[src/rtl/wd_heartbeat_gen.sv]
// Heartbeat generator for the shutdown watchdog: toggles hb_out while the control
// loop strobes alive_stb, freezes it on a stall, and latches watchdog trips.
module wd_heartbeat_gen #(
  parameter int unsigned HB_HALF_PERIOD = 50,
  parameter int unsigned ALIVE_TIMEOUT  = 100
) (
  input  logic       clk_1khz,
  input  logic       rst_n,
  input  logic       enable,
  input  logic       alive_stb,
  input  logic       wd_trip,
  input  logic       fault_clr,
  output logic       hb_out,
  output logic       hb_active,
  output logic       fault,
  output logic [1:0] fault_cause
);

  localparam int unsigned HB_W = (HB_HALF_PERIOD > 1) ? $clog2(HB_HALF_PERIOD) : 1;
  localparam int unsigned AL_W = (ALIVE_TIMEOUT > 1) ? $clog2(ALIVE_TIMEOUT) : 1;
  localparam logic [HB_W-1:0] HB_LAST = HB_W'(HB_HALF_PERIOD - 1);
  localparam logic [AL_W-1:0] AL_LAST = AL_W'(ALIVE_TIMEOUT - 1);

  typedef enum logic [1:0] {
    ST_IDLE,
    ST_RUN,
    ST_STALL,
    ST_SHUTDOWN
  } state_t;

  typedef enum logic [1:0] {
    CAUSE_NONE  = 2'b00,
    CAUSE_STALL = 2'b01,
    CAUSE_TRIP  = 2'b10
  } cause_t;

  state_t          state_q, state_d;
  cause_t          cause_q, cause_d;
  logic [HB_W-1:0] hb_cnt_q, hb_cnt_d;
  logic [AL_W-1:0] alive_cnt_q, alive_cnt_d;
  logic            hb_q, hb_d;
  logic            hb_active_q, hb_active_d;
  logic            fault_q, fault_d;
  logic            trip_meta_q, trip_s_q;
  logic            run_hb;

  always_ff @(posedge clk_1khz) begin
    if (!rst_n) begin
      state_q     <= ST_IDLE;
      cause_q     <= CAUSE_NONE;
      hb_cnt_q    <= '0;
      alive_cnt_q <= '0;
      hb_q        <= 1'b0;
      hb_active_q <= 1'b0;
      fault_q     <= 1'b0;
      trip_meta_q <= 1'b0;
      trip_s_q    <= 1'b0;
    end else begin
      state_q     <= state_d;
      cause_q     <= cause_d;
      hb_cnt_q    <= hb_cnt_d;
      alive_cnt_q <= alive_cnt_d;
      hb_q        <= hb_d;
      hb_active_q <= hb_active_d;
      fault_q     <= fault_d;
      trip_meta_q <= wd_trip;
      trip_s_q    <= trip_meta_q;
    end
  end

  always_comb begin
    state_d     = state_q;
    cause_d     = cause_q;
    hb_cnt_d    = hb_cnt_q;
    alive_cnt_d = alive_cnt_q;
    hb_d        = hb_q;
    fault_d     = fault_q;
    run_hb      = 1'b0;

    unique case (state_q)
      ST_IDLE: begin
        hb_cnt_d    = '0;
        alive_cnt_d = '0;
        if (trip_s_q) begin
          state_d = ST_SHUTDOWN;
          fault_d = 1'b1;
          cause_d = CAUSE_TRIP;
        end else if (enable) begin
          state_d = ST_RUN;
        end
      end

      ST_RUN: begin
        if (trip_s_q) begin
          state_d     = ST_SHUTDOWN;
          fault_d     = 1'b1;
          cause_d     = CAUSE_TRIP;
          hb_cnt_d    = '0;
          alive_cnt_d = '0;
        end else if (!enable) begin
          state_d     = ST_IDLE;
          hb_cnt_d    = '0;
          alive_cnt_d = '0;
        end else if (alive_stb) begin
          alive_cnt_d = '0;
          run_hb      = 1'b1;
        end else if (alive_cnt_q == AL_LAST) begin
          // Heartbeat is frozen on the stall cycle itself, even if a toggle was due.
          state_d     = ST_STALL;
          fault_d     = 1'b1;
          cause_d     = CAUSE_STALL;
          hb_cnt_d    = '0;
          alive_cnt_d = '0;
        end else begin
          alive_cnt_d = alive_cnt_q + AL_W'(1);
          run_hb      = 1'b1;
        end

        if (run_hb) begin
          if (hb_cnt_q == HB_LAST) begin
            hb_d     = ~hb_q;
            hb_cnt_d = '0;
          end else begin
            hb_cnt_d = hb_cnt_q + HB_W'(1);
          end
        end
      end

      ST_STALL: begin
        if (trip_s_q) begin
          state_d = ST_SHUTDOWN;
          cause_d = CAUSE_TRIP;
        end else if (fault_clr) begin
          state_d = ST_IDLE;
          fault_d = 1'b0;
          cause_d = CAUSE_NONE;
        end
      end

      ST_SHUTDOWN: begin
        if (fault_clr && !trip_s_q) begin
          state_d = ST_IDLE;
          fault_d = 1'b0;
          cause_d = CAUSE_NONE;
        end
      end

      default: state_d = ST_IDLE;
    endcase

    hb_active_d = (state_d == ST_RUN);
  end

  assign hb_out      = hb_q;
  assign hb_active   = hb_active_q;
  assign fault       = fault_q;
  assign fault_cause = cause_q;

endmodule

[config.mk]
export PLATFORM = asap7
export DESIGN_NAME = wd_heartbeat_gen
export DESIGN_NICKNAME = d
export VERILOG_FILES = /design/src/rtl/wd_heartbeat_gen.sv
export SDC_FILE = /design/constraint.sdc
export NUM_CORES = 1
export LEC_CHECK = 0
export BUFFER_PORTS_ARGS = -buffer_cell BUFx4_ASAP7_75t_R
export CAP_MARGIN = 20
export CORE_MARGIN = 2
export CORE_UTILIZATION = 35
export CORNER = BC
export DETAILED_ROUTE_END_ITERATION = 8
export GPL_TIMING_DRIVEN = 0
export HOLD_SLACK_MARGIN = 8.0
export PLACE_DENSITY = 0.5
export SETUP_SLACK_MARGIN = 40.0
export SYNTH_ARGS = -nofsm -noshare
export SYNTH_HDL_FRONTEND = slang
export SYNTH_SLANG_ARGS = --single-unit
[constraint.sdc]
# times in ps, capacitances in fF
create_clock -name clk_1khz -period 480 [get_ports clk_1khz]
set_input_delay 24 -clock clk_1khz [delete_from_list [all_inputs] [get_ports clk_1khz]]
set_output_delay 24 -clock clk_1khz [all_outputs]
set_load 0.5 [all_outputs]
==> results of run 1 <==
cell type report:
type                    instances  area [um2]  area share, %
repair buffers                 11       1.094          5.906
clock buffers                   3      0.2187          1.181
clock inverters                 1     0.07290         0.3937
well taps                      48       1.400          7.559
plain buffers                   5      0.4374          2.362
flip-flops and latches         22       6.415          34.65
multi-input cells              79       8.223          44.41
inverters                      15      0.6561          3.543
state kept, by name, indices dropped and copies added, names as in the netlist:
register / count
trip_meta_q: 1
hb_out: 1
alive_cnt_q: 7
fault_cause: 2
hb_active: 1
state_q: 2
hb_cnt_q: 6
fault: 1
trip_s_q: 1
cell families (layout without fill, tap and decap cells):
logic type | after synthesis | in the layout | synth area share [%]
compound gates | 20 | 20 | 15.29
fa+ha+maj | 1 | 1 | 0.8341
simple gates | 54 | 54 | 32.07
xor+xnor | 4 | 4 | 4.078
flops | 22 | 22 | 40.78
buf+inv | 20 | 35 | 6.951
final timing paths:
path / endpoint / start / slack [ps] / cells after the start
max: alive_cnt_q[6] / state_q[1] / 280 / 5
min reg2reg: trip_s_q / trip_meta_q / 35 / 1
min: trip_s_q / rst_n / 12 / 3
max reg2reg: alive_cnt_q[6] / state_q[1] / 280 / 5
synthesized netlist by cell type:
library cell / n
BUFx2_ASAP7_75t_R: 4
NOR2x1_ASAP7_75t_R: 5
XNOR2x2_ASAP7_75t_R: 2
OR3x1_ASAP7_75t_R: 7
INVx1_ASAP7_75t_R: 15
AND5x1_ASAP7_75t_R: 1
OA211x2_ASAP7_75t_R: 5
AOI211x1_ASAP7_75t_R: 1
AND2x2_ASAP7_75t_R: 4
OAI21x1_ASAP7_75t_R: 5
AND4x2_ASAP7_75t_R: 1
OR5x2_ASAP7_75t_R: 1
NAND2x1_ASAP7_75t_R: 12
AO21x1_ASAP7_75t_R: 1
AND2x4_ASAP7_75t_R: 1
OR4x1_ASAP7_75t_R: 2
OR5x1_ASAP7_75t_R: 2
DFFHQNx1_ASAP7_75t_R: 22
OR2x2_ASAP7_75t_R: 4
OA21x2_ASAP7_75t_R: 6
OA22x2_ASAP7_75t_R: 1
XOR2x2_ASAP7_75t_R: 2
AND3x1_ASAP7_75t_R: 9
AND4x1_ASAP7_75t_R: 5
OA31x2_ASAP7_75t_R: 1
MAJx2_ASAP7_75t_R: 1
BUFx6f_ASAP7_75t_R: 1
metal layers:
layer,share of wire (%),GRT usage (%),vias up
M4,3.0,1.074,8
M2,44,6.287,576
M5,2.3,0.7372,0
M3,50,6.112,24
M1,-,-,445
M6,0,0,0
M7,0,0,-
critical path, delay by kind of cell, from the launching register on:
kind	cells	cell delay [ps]
xor gates and xnor gates	1	26
DFF	1	53
buffers and inverters	1	28
and+or+nand+nor	3	88
per-stage QoR:
stage	std cells	cell area, um2	power [mW]	setup WS (ps)	hold slack [ps]
2_1_floorplan	121	15.73	0.09484	290.1	26.15
3_3_place_gp	179	18.15	0.1010	276.5	33.97
3_5_place_dp	179	18.15	0.1010	278.5	34.01
4_1_cts	184	18.52	0.1325	279.9	11.55
5_1_grt	184	18.52	0.1357	273.3	12.77
6_report	184	18.52	0.1313	280.1	11.54
report_power, final:
part	switching, mW	internal (mW)	leakage, nW
sequential	0.00132	0.0723	3.60
combinational	0.0114	0.0133	7.21
clock	0.0232	0.00980	0.179
total	0.0359	0.0954	11.0
cells in the final DEF (no fill, tap or decap):
cell type | Yosys | final
DFFHQNx1_ASAP7_75t_R | 22 | 22
INVx1_ASAP7_75t_R | 15 | 15
NAND2x1_ASAP7_75t_R | 12 | 12
BUFx4_ASAP7_75t_R | 0 | 10
AND3x1_ASAP7_75t_R | 9 | 9
BUFx2_ASAP7_75t_R | 4 | 8
OR3x1_ASAP7_75t_R | 7 | 7
OA21x2_ASAP7_75t_R | 6 | 6
OA211x2_ASAP7_75t_R | 5 | 5
NOR2x1_ASAP7_75t_R | 5 | 5
OAI21x1_ASAP7_75t_R | 5 | 5
AND4x1_ASAP7_75t_R | 5 | 5
OR2x2_ASAP7_75t_R | 4 | 4
AND2x2_ASAP7_75t_R | 4 | 4
OR5x1_ASAP7_75t_R | 2 | 2
OR4x1_ASAP7_75t_R | 2 | 2
XOR2x2_ASAP7_75t_R | 2 | 2
XNOR2x2_ASAP7_75t_R | 2 | 2
OR5x2_ASAP7_75t_R | 1 | 1
AO21x1_ASAP7_75t_R | 1 | 1
OA22x2_ASAP7_75t_R | 1 | 1
MAJx2_ASAP7_75t_R | 1 | 1
AND5x1_ASAP7_75t_R | 1 | 1
AOI211x1_ASAP7_75t_R | 1 | 1
AND4x2_ASAP7_75t_R | 1 | 1
OA31x2_ASAP7_75t_R | 1 | 1
BUFx6f_ASAP7_75t_R | 1 | 1
AND2x4_ASAP7_75t_R | 1 | 1
INVx3_ASAP7_75t_R | 0 | 1
==> qor.log, run 1 <==
INFO  run_status     outcome=finished clean
INFO  finish         area_growth_syn_to_layout=17.70%
INFO  detailed_routing route.vias.total=1053
INFO  clock_tree     cts.reportedPaths.clkPinSlew=30ps
INFO  worst_setup_path slowest_delay=53ps
INFO  die            die_x=10.70um
INFO  worst_setup_path timing.critical_path.slowest_stage_cell=DFFHQNx1_ASAP7_75t_R
INFO  clock_tree     htreeDepth=1
INFO  sta            max_slew_headroom=85.48%
INFO  global_route   first_global_vias=1037
INFO  logic_synthesis ys_seq_area_share=40.78%
INFO  logic_synthesis synth_area_leader_cell=DFFHQNx1_ASAP7_75t_R
INFO  worst_setup_path cp_max_fo=8
INFO  placement      place.detailed.hpwl=207.3um
INFO  logic_synthesis yosys_warnings=1
INFO  sta            setup_viol=0
INFO  detailed_routing m3_routed_wl=133um
INFO  placement      placement.io_buffers=10
INFO  logic_synthesis synth.cell_area=15.73um2
INFO  worst_setup_path path_class=reg -> reg
INFO  die            num_rows=24
INFO  placement      gp_congestion=0.5018
INFO  die            die-area=114.6um2
INFO  die            fp.dieH=10.70um
INFO  detailed_routing route.final.wire_length=265um
INFO  die            initial_utilization=36.55%
INFO  finish         n_fill_cell=229
INFO  sta            tightestPinTransition=46.46ps
INFO  sta            report.final.hold_viol_count=0
INFO  worst_setup_path worst_ep_required_time=511ps
INFO  detailed_routing drc=0
INFO  sta            fmax=5.002GHz
INFO  detailed_routing wirelength_m2=116um
INFO  logic_synthesis synthCells=121
INFO  worst_setup_path cp_arrival=231ps
INFO  finish         post-route-util=43.02%
INFO  detailed_routing post_drt_wl_per_cell=1.440um
INFO  logic_synthesis post_synth_main_area_contributors=DFFHQNx1_ASAP7_75t_R (41%), NAND2x1_ASAP7_75t_R (6.7%), AND3x1_ASAP7_75t_R (5.0%)
INFO  clock_tree     cts_setup_buffers=0
INFO  detailed_routing route.detailed.vias_per_inst=5.723
INFO  detailed_routing route.m4.wl=8um
INFO  sta            slew_violations=0
INFO  sta            clock_skew=2.843ps
INFO  worst_setup_path endpoint_kind=register
INFO  worst_setup_path setup.worst_path.start_class=register
INFO  clock_tree     cts_hold_buf=1
INFO  clock_tree     cts-buffers-inserted=3
INFO  die            ioPinCount=11
INFO  detailed_routing first_pass_iters=2
INFO  die            floorplan.core_area=43.04um2
INFO  logic_synthesis synth_area_per_cell=0.1300um2
INFO  min_path       worst_hold_path_type=in -> reg
INFO  clock_tree     clkSinkCount=22
INFO  clock_tree     tritoncts=done
INFO  pwr            power_density=7092nW/um2
INFO  worst_setup_path path_cells=INVx1, OR4x1, OR4x1, XOR2x2, AND2x2
INFO  flow_run       maxCapViolations=0
INFO  pwr            irDropWorstVdd=1.212mV
INFO  finish         drive_above_1_share=36.03%
INFO  sta            sum_neg_setup_slack=0ps
INFO  detailed_routing dr.first_iter.drc_count=4
INFO  logic_synthesis mappedNetlistNets=127
INFO  clock_tree     post_cts_resize_count=0
INFO  sta            grt_setup_unrepaired=false
INFO  sta            finalWorstPathRequiredPeriod=199.9ps
INFO  global_route   grt_first_pass_wirelength=443um
INFO  detailed_routing drt.antenna.violating_nets=0
INFO  global_route   grt_start_max_net_pins=14
INFO  clock_tree     cts_root_cell=BUFx2_ASAP7_75t_R
INFO  logic_synthesis yosys.area.top_type_share=40.78%
INFO  clock_tree     worstSkewPairLatency=36ps
INFO  global_route   global_route.overflow_total=0
INFO  logic_synthesis ys_ff_latch=22
INFO  logic_synthesis post_synth_num_cell_types=27
INFO  sta            final.period_utilization=41.65%
INFO  worst_setup_path crit_top_cell=OR4x1_ASAP7_75t_R
INFO  global_route   grt_util_all_layers=2.951%
INFO  finish         n_antenna_cell=0
INFO  clock_tree     deepest_clock_path_buffer_count=2
INFO  pwr            total_leakage_power=10.99nW
INFO  finish         design.final.nets=143
No activity file was read; power rests on OpenSTA's default activity.
==> run 2: changes to the inputs <==
- clock period: 480 -> 210 ps (I/O delays scaled with it)
==> run 2 against run 1 <==
Effect of this change: clock-buffer cell count grew 1; largest cell class unchanged; register-to-register slack lost 250 ps; critical path type unchanged; sequential share of layout area shrank 2.2 points; critical path depth grew 1; power grew 140%; fmax grew 13%; first-iteration DRC count grew to 5.3 times the previous value; hold slack gained 0.24 ps.
==> qor.log, run 2 (synthesis gave the netlist of run 1 again) <==
INFO  worst_setup_path cp_max_fo=4
INFO  global_route   globalRoutem4Util=1.648%
INFO  worst_setup_path endpoint_kind=register
INFO  sta            max_slew_headroom=89.59%
INFO  finish         area_growth_syn_to_layout=26.13%
INFO  sta            slew_violations=0
INFO  finish         biggestRegsByFlops=alive_cnt_q (7), hb_cnt_q (6)
INFO  worst_setup_path r2r_start=alive_cnt_q[1]
INFO  detailed_routing drc=0
INFO  die            floorplan.core_area=43.04um2
INFO  finish         largest_reg_flops=7
INFO  placement      placement.io_buffers=10
INFO  finish         layout_commonest_cell=DFFHQNx1_ASAP7_75t_R
INFO  global_route   grt_util_all_layers=3.119%
INFO  min_path       holdCritStartpoint=rst_n
INFO  finish         finalInstanceArea=19.84um2
INFO  detailed_routing route.detailed.vias_per_inst=5.650
INFO  pwr            clkPwrFrac=25.8%
INFO  pwr            total_leakage_power=12.90nW
INFO  sta            clock_skew=4.787ps
INFO  die            ioPinCount=11
INFO  min_path       hold_end=trip_s_q
INFO  detailed_routing post_drt_wl_per_cell=1.396um
INFO  worst_setup_path path_class=reg -> reg
INFO  die            die_x=10.70um
INFO  global_route   top_usage_layer_grt=M2
INFO  detailed_routing first_pass_iters=3
INFO  pwr            share_seq_of_total_power=53.3%
INFO  pwr            pwr-share-comb=20.9%
INFO  worst_setup_path r2r_setup_slack=33ps
INFO  worst_setup_path timing.critical_path.from=alive_cnt_q[1]
INFO  die            num_rows=24
INFO  global_route   m2_demand_to_capacity_share_in_global_routing=6.847%
INFO  detailed_routing route.final.wire_length=275um
INFO  pwr            irDropWorstVdd=2.999mV
INFO  placement      gp_congestion=0.5180
INFO  finish         design.final.nets=156
INFO  detailed_routing drt.antenna.violating_nets=0
INFO  sta            finalWorstPathRequiredPeriod=176.6ps
INFO  pwr            p_total=0.3154mW
INFO  pwr            power_report.internal_total=0.2335mW
INFO  worst_setup_path reg2regPathDepth=6
INFO  die            fp.dieH=10.70um
INFO  sta            fmax=5.664GHz
INFO  global_route   grt_first_pass_wirelength=460um
INFO  die            die-area=114.6um2
INFO  worst_setup_path cp_arrival=206ps
INFO  detailed_routing route.vias.total=1113
INFO  global_route   grt_start_max_net_pins=13
INFO  global_route   global_route.overflow_total=0
INFO  worst_setup_path worst_ep_required_time=240ps
INFO  clock_tree     cts_root_cell=BUFx2_ASAP7_75t_R
INFO  sta            final.period_utilization=84.08%
INFO  sta            report.final.hold_viol_count=0
INFO  clock_tree     htreeDepth=1
INFO  sta            sum_neg_setup_slack=0ps
INFO  clock_tree     cts.reportedPaths.clkPinSlew=31ps
INFO  placement      place.detailed.hpwl=198um
INFO  sta            grt_setup_unrepaired=true
INFO  finish         regMostFlops=alive_cnt_q
INFO  finish         drive_above_1_share=44.30%
INFO  worst_setup_path reg2reg_to=state_q[1]
INFO  finish         most-common-layout-cells=DFFHQNx1_ASAP7_75t_R (20), INVx1_ASAP7_75t_R (13), NAND2x1_ASAP7_75t_R (12)
INFO  pwr            power_switching_share=25.97%
INFO  placement      place_area=18.18um2
INFO  min_path       hold_path_depth=4
INFO  clock_tree     tritoncts=done
INFO  finish         n_antenna_cell=0
INFO  min_path       worst_hold_path_type=in -> reg
INFO  detailed_routing dr.first_iter.drc_count=21
INFO  clock_tree     worstSkewPairLatency=37ps
INFO  worst_setup_path setup.worst_path.start_class=register
INFO  global_route   first_global_vias=1042
INFO  pwr            power_density=15890nW/um2
INFO  pwr            netsw=0.08191mW
INFO  sta            setup_viol=0
INFO  run_status     outcome=finished clean
INFO  clock_tree     cts-buffers-inserted=3
INFO  sta            tightestPinTransition=33.32ps
INFO  flow_run       maxCapViolations=0
INFO  clock_tree     deepest_clock_path_buffer_count=2
INFO  clock_tree     clkSinkCount=22
INFO  global_route   m3_demand_to_capacity_share_in_global_routing=5.757%
INFO  die            initial_utilization=36.55%
INFO  finish         post-route-util=46.10%
-- run 2: changes by cell type in the layout (fill, tap and decap cells not counted), sizes merged --
cell,previous run,this run
BUF,19,33
INV,16,15
-- run 2: per-layer routing --
metal  vias to the layer above  wire (um)
M3                          47        129
M2                         590        114
M5                           0          6
M1                         471          -
M4                           5         25
M6                           0          0
M7                           -          0
-- run 2: area by class of cell --
class | instances | area, um2
fill | 241 | 23.20
multi-input combinational | 79 | 8.223
buffer | 5 | 0.5540
sequential | 22 | 6.444
inverter | 15 | 0.6853
tap | 48 | 1.400
clock buffer | 4 | 0.3353
timing repair buffer | 24 | 2.202
-- run 2: worst max path at each step --
| stage | end | slack, ps | depth (start not counted) |
|---|---|---|---|
| 3_3_place_gp | alive_cnt_q[6] | 19 | 5 |
| 5_1_grt | state_q[1] | 31 | 6 |
| 3_5_place_dp | alive_cnt_q[6] | 19 | 5 |
| 4_1_cts | alive_cnt_q[6] | 32 | 5 |
| 2_1_floorplan | alive_cnt_q[6] | 28 | 5 |
| 6_report | state_q[1] | 33 | 6 |
-- run 2: worst max-delay path: stages (launching register included) --
cell	delay, ps
DFFHQNx1_ASAP7_75t_R	48
OR2x2_ASAP7_75t_R	21
OR5x2_ASAP7_75t_R	36
BUFx3_ASAP7_75t_R	18
OA31x2_ASAP7_75t_R	17
OA21x2_ASAP7_75t_R	20
NOR2x1_ASAP7_75t_R	7
-- run 2: repair_timing --
| action | in CTS | in global routing |
|---|---|---|
| pin swaps | 0 | 4 |
| endpoints found under the hold margin | 7 | 0 |
| gates resized for setup | 2 | 4 |
| setup endpoints to repair | 10 | 11 |
| setup buffers | 4 | 7 |
| hold buffers | 3 | 0 |
-- run 2: per-stage QoR --
step / setup slack [ps] / hold WS (ps) / instances
after floorplan: 28.38 / 12.65 / 121
after global placement: 18.57 / 30.10 / 179
after detailed placement: 19.49 / 30.22 / 179
after CTS: 32.29 / 10.86 / 190
after global routing: 30.64 / 10.76 / 197
final: 33.44 / 11.78 / 197
-- run 2: power groups by stage --
| stage | Clock, mW | Combinational [mW] | Sequential [mW] |
|---|---|---|---|
| after detailed placement | 0 | 0.0566 | 0.175 |
| final | 0.0814 | 0.0660 | 0.168 |
| after floorplan | 0 | 0.0429 | 0.174 |
| after global routing | 0.0870 | 0.0687 | 0.168 |
| after global placement | 0 | 0.0566 | 0.175 |
| after CTS | 0.0834 | 0.0608 | 0.168 |
==> run 3: changes to the inputs <==
- ABC_AREA: not set -> 1
- PLACE_DENSITY: 0.5 -> 0.51
- clock period: 210 -> 150 ps (I/O delays scaled with it)
==> run 3 against run 2 <==
Effect of this change: the flow now finishes with violations (setup timing); fmax increased by 14%; clock-buffer cell count unchanged; setup slack got worse by 38 ps; critical path depth unchanged; sequential cell count unchanged; first-iteration DRC count decreased by 19%; routed wire length increased by 21%; power increased by 53%; synthesized area increased by 23%; critical endpoint is now alive_cnt_q[6]; largest cell class unchanged; highest routed layer unchanged.
==> qor.log, run 3 <==
INFO  worst_setup_path slowest_delay=43ps
INFO  finish         design.final.nets=201
INFO  die            die-area=130.7um2
INFO  detailed_routing dr.first_iter.drc_count=17
INFO  logic_synthesis ys_dominant_reg_cell=DFFHQNx1_ASAP7_75t_R
INFO  finish         regMostFlops=alive_cnt_q
INFO  die            num_rows=26
INFO  sta            setup_viol=13
INFO  worst_setup_path worst_ep_required_time=177ps
INFO  finish         most-common-layout-cells=INVx1_ASAP7_75t_R (24), DFFHQNx1_ASAP7_75t_R (20), BUFx3_ASAP7_75t_R (19)
INFO  placement      place_area=21.87um2
INFO  die            floorplan.core_area=51.55um2
INFO  worst_setup_path path_buf_inv=1
INFO  worst_setup_path cp_max_fo=4
INFO  global_route   grt_start_max_net_pins=13
INFO  detailed_routing drt.antenna.violating_nets=0
INFO  global_route   grt_util_all_layers=3.242%
INFO  logic_synthesis yosys_warnings=1
INFO  die            fp.dieH=11.43um
INFO  sta            clock_skew=2.835ps
INFO  detailed_routing post_drt_wl_per_cell=1.350um
INFO  worst_setup_path crit_top_cell=AOI21x1_ASAP7_75t_R
INFO  run_status     violated_checks=setup timing
INFO  worst_setup_path setup.worst_path.start_class=register
INFO  clock_tree     cts.reportedPaths.clkPinSlew=30ps
INFO  logic_synthesis mappedNetlistNets=155
INFO  detailed_routing route.detailed.vias_per_inst=5.236
INFO  logic_synthesis synth_area_leader_cell=DFFHQNx1_ASAP7_75t_R
INFO  logic_synthesis ys_ff_latch=22
INFO  detailed_routing first_pass_iters=2
INFO  global_route   global_route.overflow_total=0
INFO  placement      place.detailed.hpwl=244.7um
INFO  placement      detailedPlace.worstSlack=-24.17ps
INFO  detailed_routing route.vias.total=1288
INFO  run_status     outcome=complete, but fails checks
INFO  placement      placement.io_buffers=9
INFO  detailed_routing route.final.wire_length=332um
INFO  clock_tree     tritoncts=done
INFO  clock_tree     worstSkewPairLatency=36ps
INFO  flow_run       maxCapViolations=0
INFO  worst_setup_path cp_arrival=182ps
INFO  sta            finalWorstPathRequiredPeriod=155.1ps
INFO  clock_tree     clkSinkCount=22
INFO  sta            final.period_utilization=103.4%
INFO  sta            report.final.hold_viol_count=0
INFO  logic_synthesis ys_seq_area_share=33.16%
INFO  logic_synthesis synth_area_per_cell=0.1299um2
INFO  worst_setup_path path_class=reg -> reg
INFO  finish         layout_commonest_cell=INVx1_ASAP7_75t_R
INFO  finish         area_growth_syn_to_layout=31.05%
INFO  min_path       worst_hold_path_type=in -> reg
INFO  logic_synthesis synth_common_cells=INVx1_ASAP7_75t_R (25), DFFHQNx1_ASAP7_75t_R (22), NOR2x1_ASAP7_75t_R (15)
INFO  worst_setup_path timing.critical_path.slowest_stage_cell=DFFHQNx1_ASAP7_75t_R
INFO  sta            grt_setup_unrepaired=true
INFO  sta            tightestPinTransition=49.43ps
INFO  sta            fmax=6.449GHz
INFO  finish         drive_above_1_share=41.24%
INFO  placement      placedCellCount=210
INFO  clock_tree     deepest_clock_path_buffer_count=2
INFO  worst_setup_path path_delay_family=simple AND/OR/NAND/NOR gates
INFO  logic_synthesis async_reset_ff_share=0%
INFO  sta            slew_violations=0
INFO  finish         finalInstanceArea=25.35um2
INFO  die            die_x=11.43um
INFO  pwr            power_density=18970nW/um2
INFO  global_route   first_global_vias=1309
INFO  logic_synthesis most_frequently_used_cell_type_in_the_post_synthesis_netlist=INVx1_ASAP7_75t_R
INFO  detailed_routing drc=0
INFO  worst_setup_path endpoint_kind=register
INFO  clock_tree     cts-buffers-inserted=3
INFO  finish         largest_reg_flops=7
INFO  finish         biggestRegsByFlops=alive_cnt_q (7), hb_cnt_q (6)
INFO  finish         final-instance-count-excl-fill=246
INFO  die            ioPinCount=11
INFO  logic_synthesis synth.cell_area=19.35um2
INFO  die            initial_utilization=37.53%
INFO  clock_tree     htreeDepth=1
INFO  placement      gp_congestion=0.5243
INFO  sta            max_slew_headroom=84.55%
INFO  sta            finalHoldWorstSlack=10.06ps
INFO  logic_synthesis synthCells=149
INFO  sta            post-route-worst-setup-slack=-5.060ps
INFO  worst_setup_path path_cells=BUFx12, NAND2x1, OR4x1, AOI21x1, NAND2x2, AOI21x1
INFO  finish         n_antenna_cell=0
INFO  pwr            irDropWorstVdd=4.100mV
INFO  logic_synthesis post_synth_num_cell_types=24
INFO  clock_tree     cts_root_cell=BUFx2_ASAP7_75t_R
INFO  sta            sum_neg_setup_slack=-23.62ps
INFO  global_route   grt_first_pass_wirelength=577um
INFO  logic_synthesis yosys.area.top_type_share=33.16%
INFO  logic_synthesis post_synth_main_area_contributors=DFFHQNx1_ASAP7_75t_R (33%), AOI21x1_ASAP7_75t_R (7.8%), NOR2x1_ASAP7_75t_R (6.8%)
INFO  pwr            total_leakage_power=17.13nW
## run 3: metal layers
metal,global-route usage (%),wire length (um),up-vias
M7,0,0,-
M6,0,0,0
M5,0.9498,9,0
M4,1.075,14,9
M3,6.180,159,32
M2,7.505,149,694
M1,-,-,553
## run 3: kinds of logic after synthesis
| group | after synthesis | synth area share, % |
|---|---|---|
| compound gates | 27 | 15.83 |
| flops | 22 | 33.16 |
| xor+xnor | 8 | 6.631 |
| buf+inv | 31 | 9.420 |
| simple gates | 61 | 34.97 |
## run 3: final cells by class
class                   count  area, um2
fillers                   284      26.20
multi-input cells          96      11.34
flip-flops and latches     22      6.444
repair buffers             41      3.849
well taps                  52      1.516
inverters                  28      1.414
plain buffers               3     0.4520
clock buffers               4     0.3353
## run 3: what timing repair did
item / in CTS / in global routing
resized for setup: 7 / 5
hold buffers: 9 / 0
hold endpoints to repair: 11 / 0
setup endpoints to repair: 24 / 24
pin swaps: 10 / 10
setup buffers: 21 / 2
## run 3: worst paths after layout
kind | cells after the start | from | slack (ps) | end
worst min-delay path | 5 | rst_n | 10 | fault_cause[0]
worst min register to register | 1 | trip_meta_q | 36 | trip_s_q
worst max register to register | 6 | state_q[1] | -5 | alive_cnt_q[6]
worst max-delay path | 6 | state_q[1] | -5 | alive_cnt_q[6]
## run 3: report_power, final
group          total [mW]  internal [mW]  switching, mW
sequential          0.241          0.234        0.00766
combinational       0.124         0.0606         0.0633
clock               0.116         0.0434         0.0726
total               0.481          0.337          0.144
## run 3: metrics by stage
stage                     util, %  power [mW]
after floorplan                 -      0.3287
after global routing        49.18      0.4946
after detailed placement    42.42      0.3508
final                       49.18      0.4811
after global placement      42.42      0.3499
after CTS                   48.42      0.4783
## run 3: worst min-delay path, cell delays in order
cell and delay [ps]:
BUFx2_ASAP7_75t_R 10, BUFx2_ASAP7_75t_R 12, BUFx2_ASAP7_75t_R 18, OAI21x1_ASAP7_75t_R 7, AOI21x1_ASAP7_75t_R 5
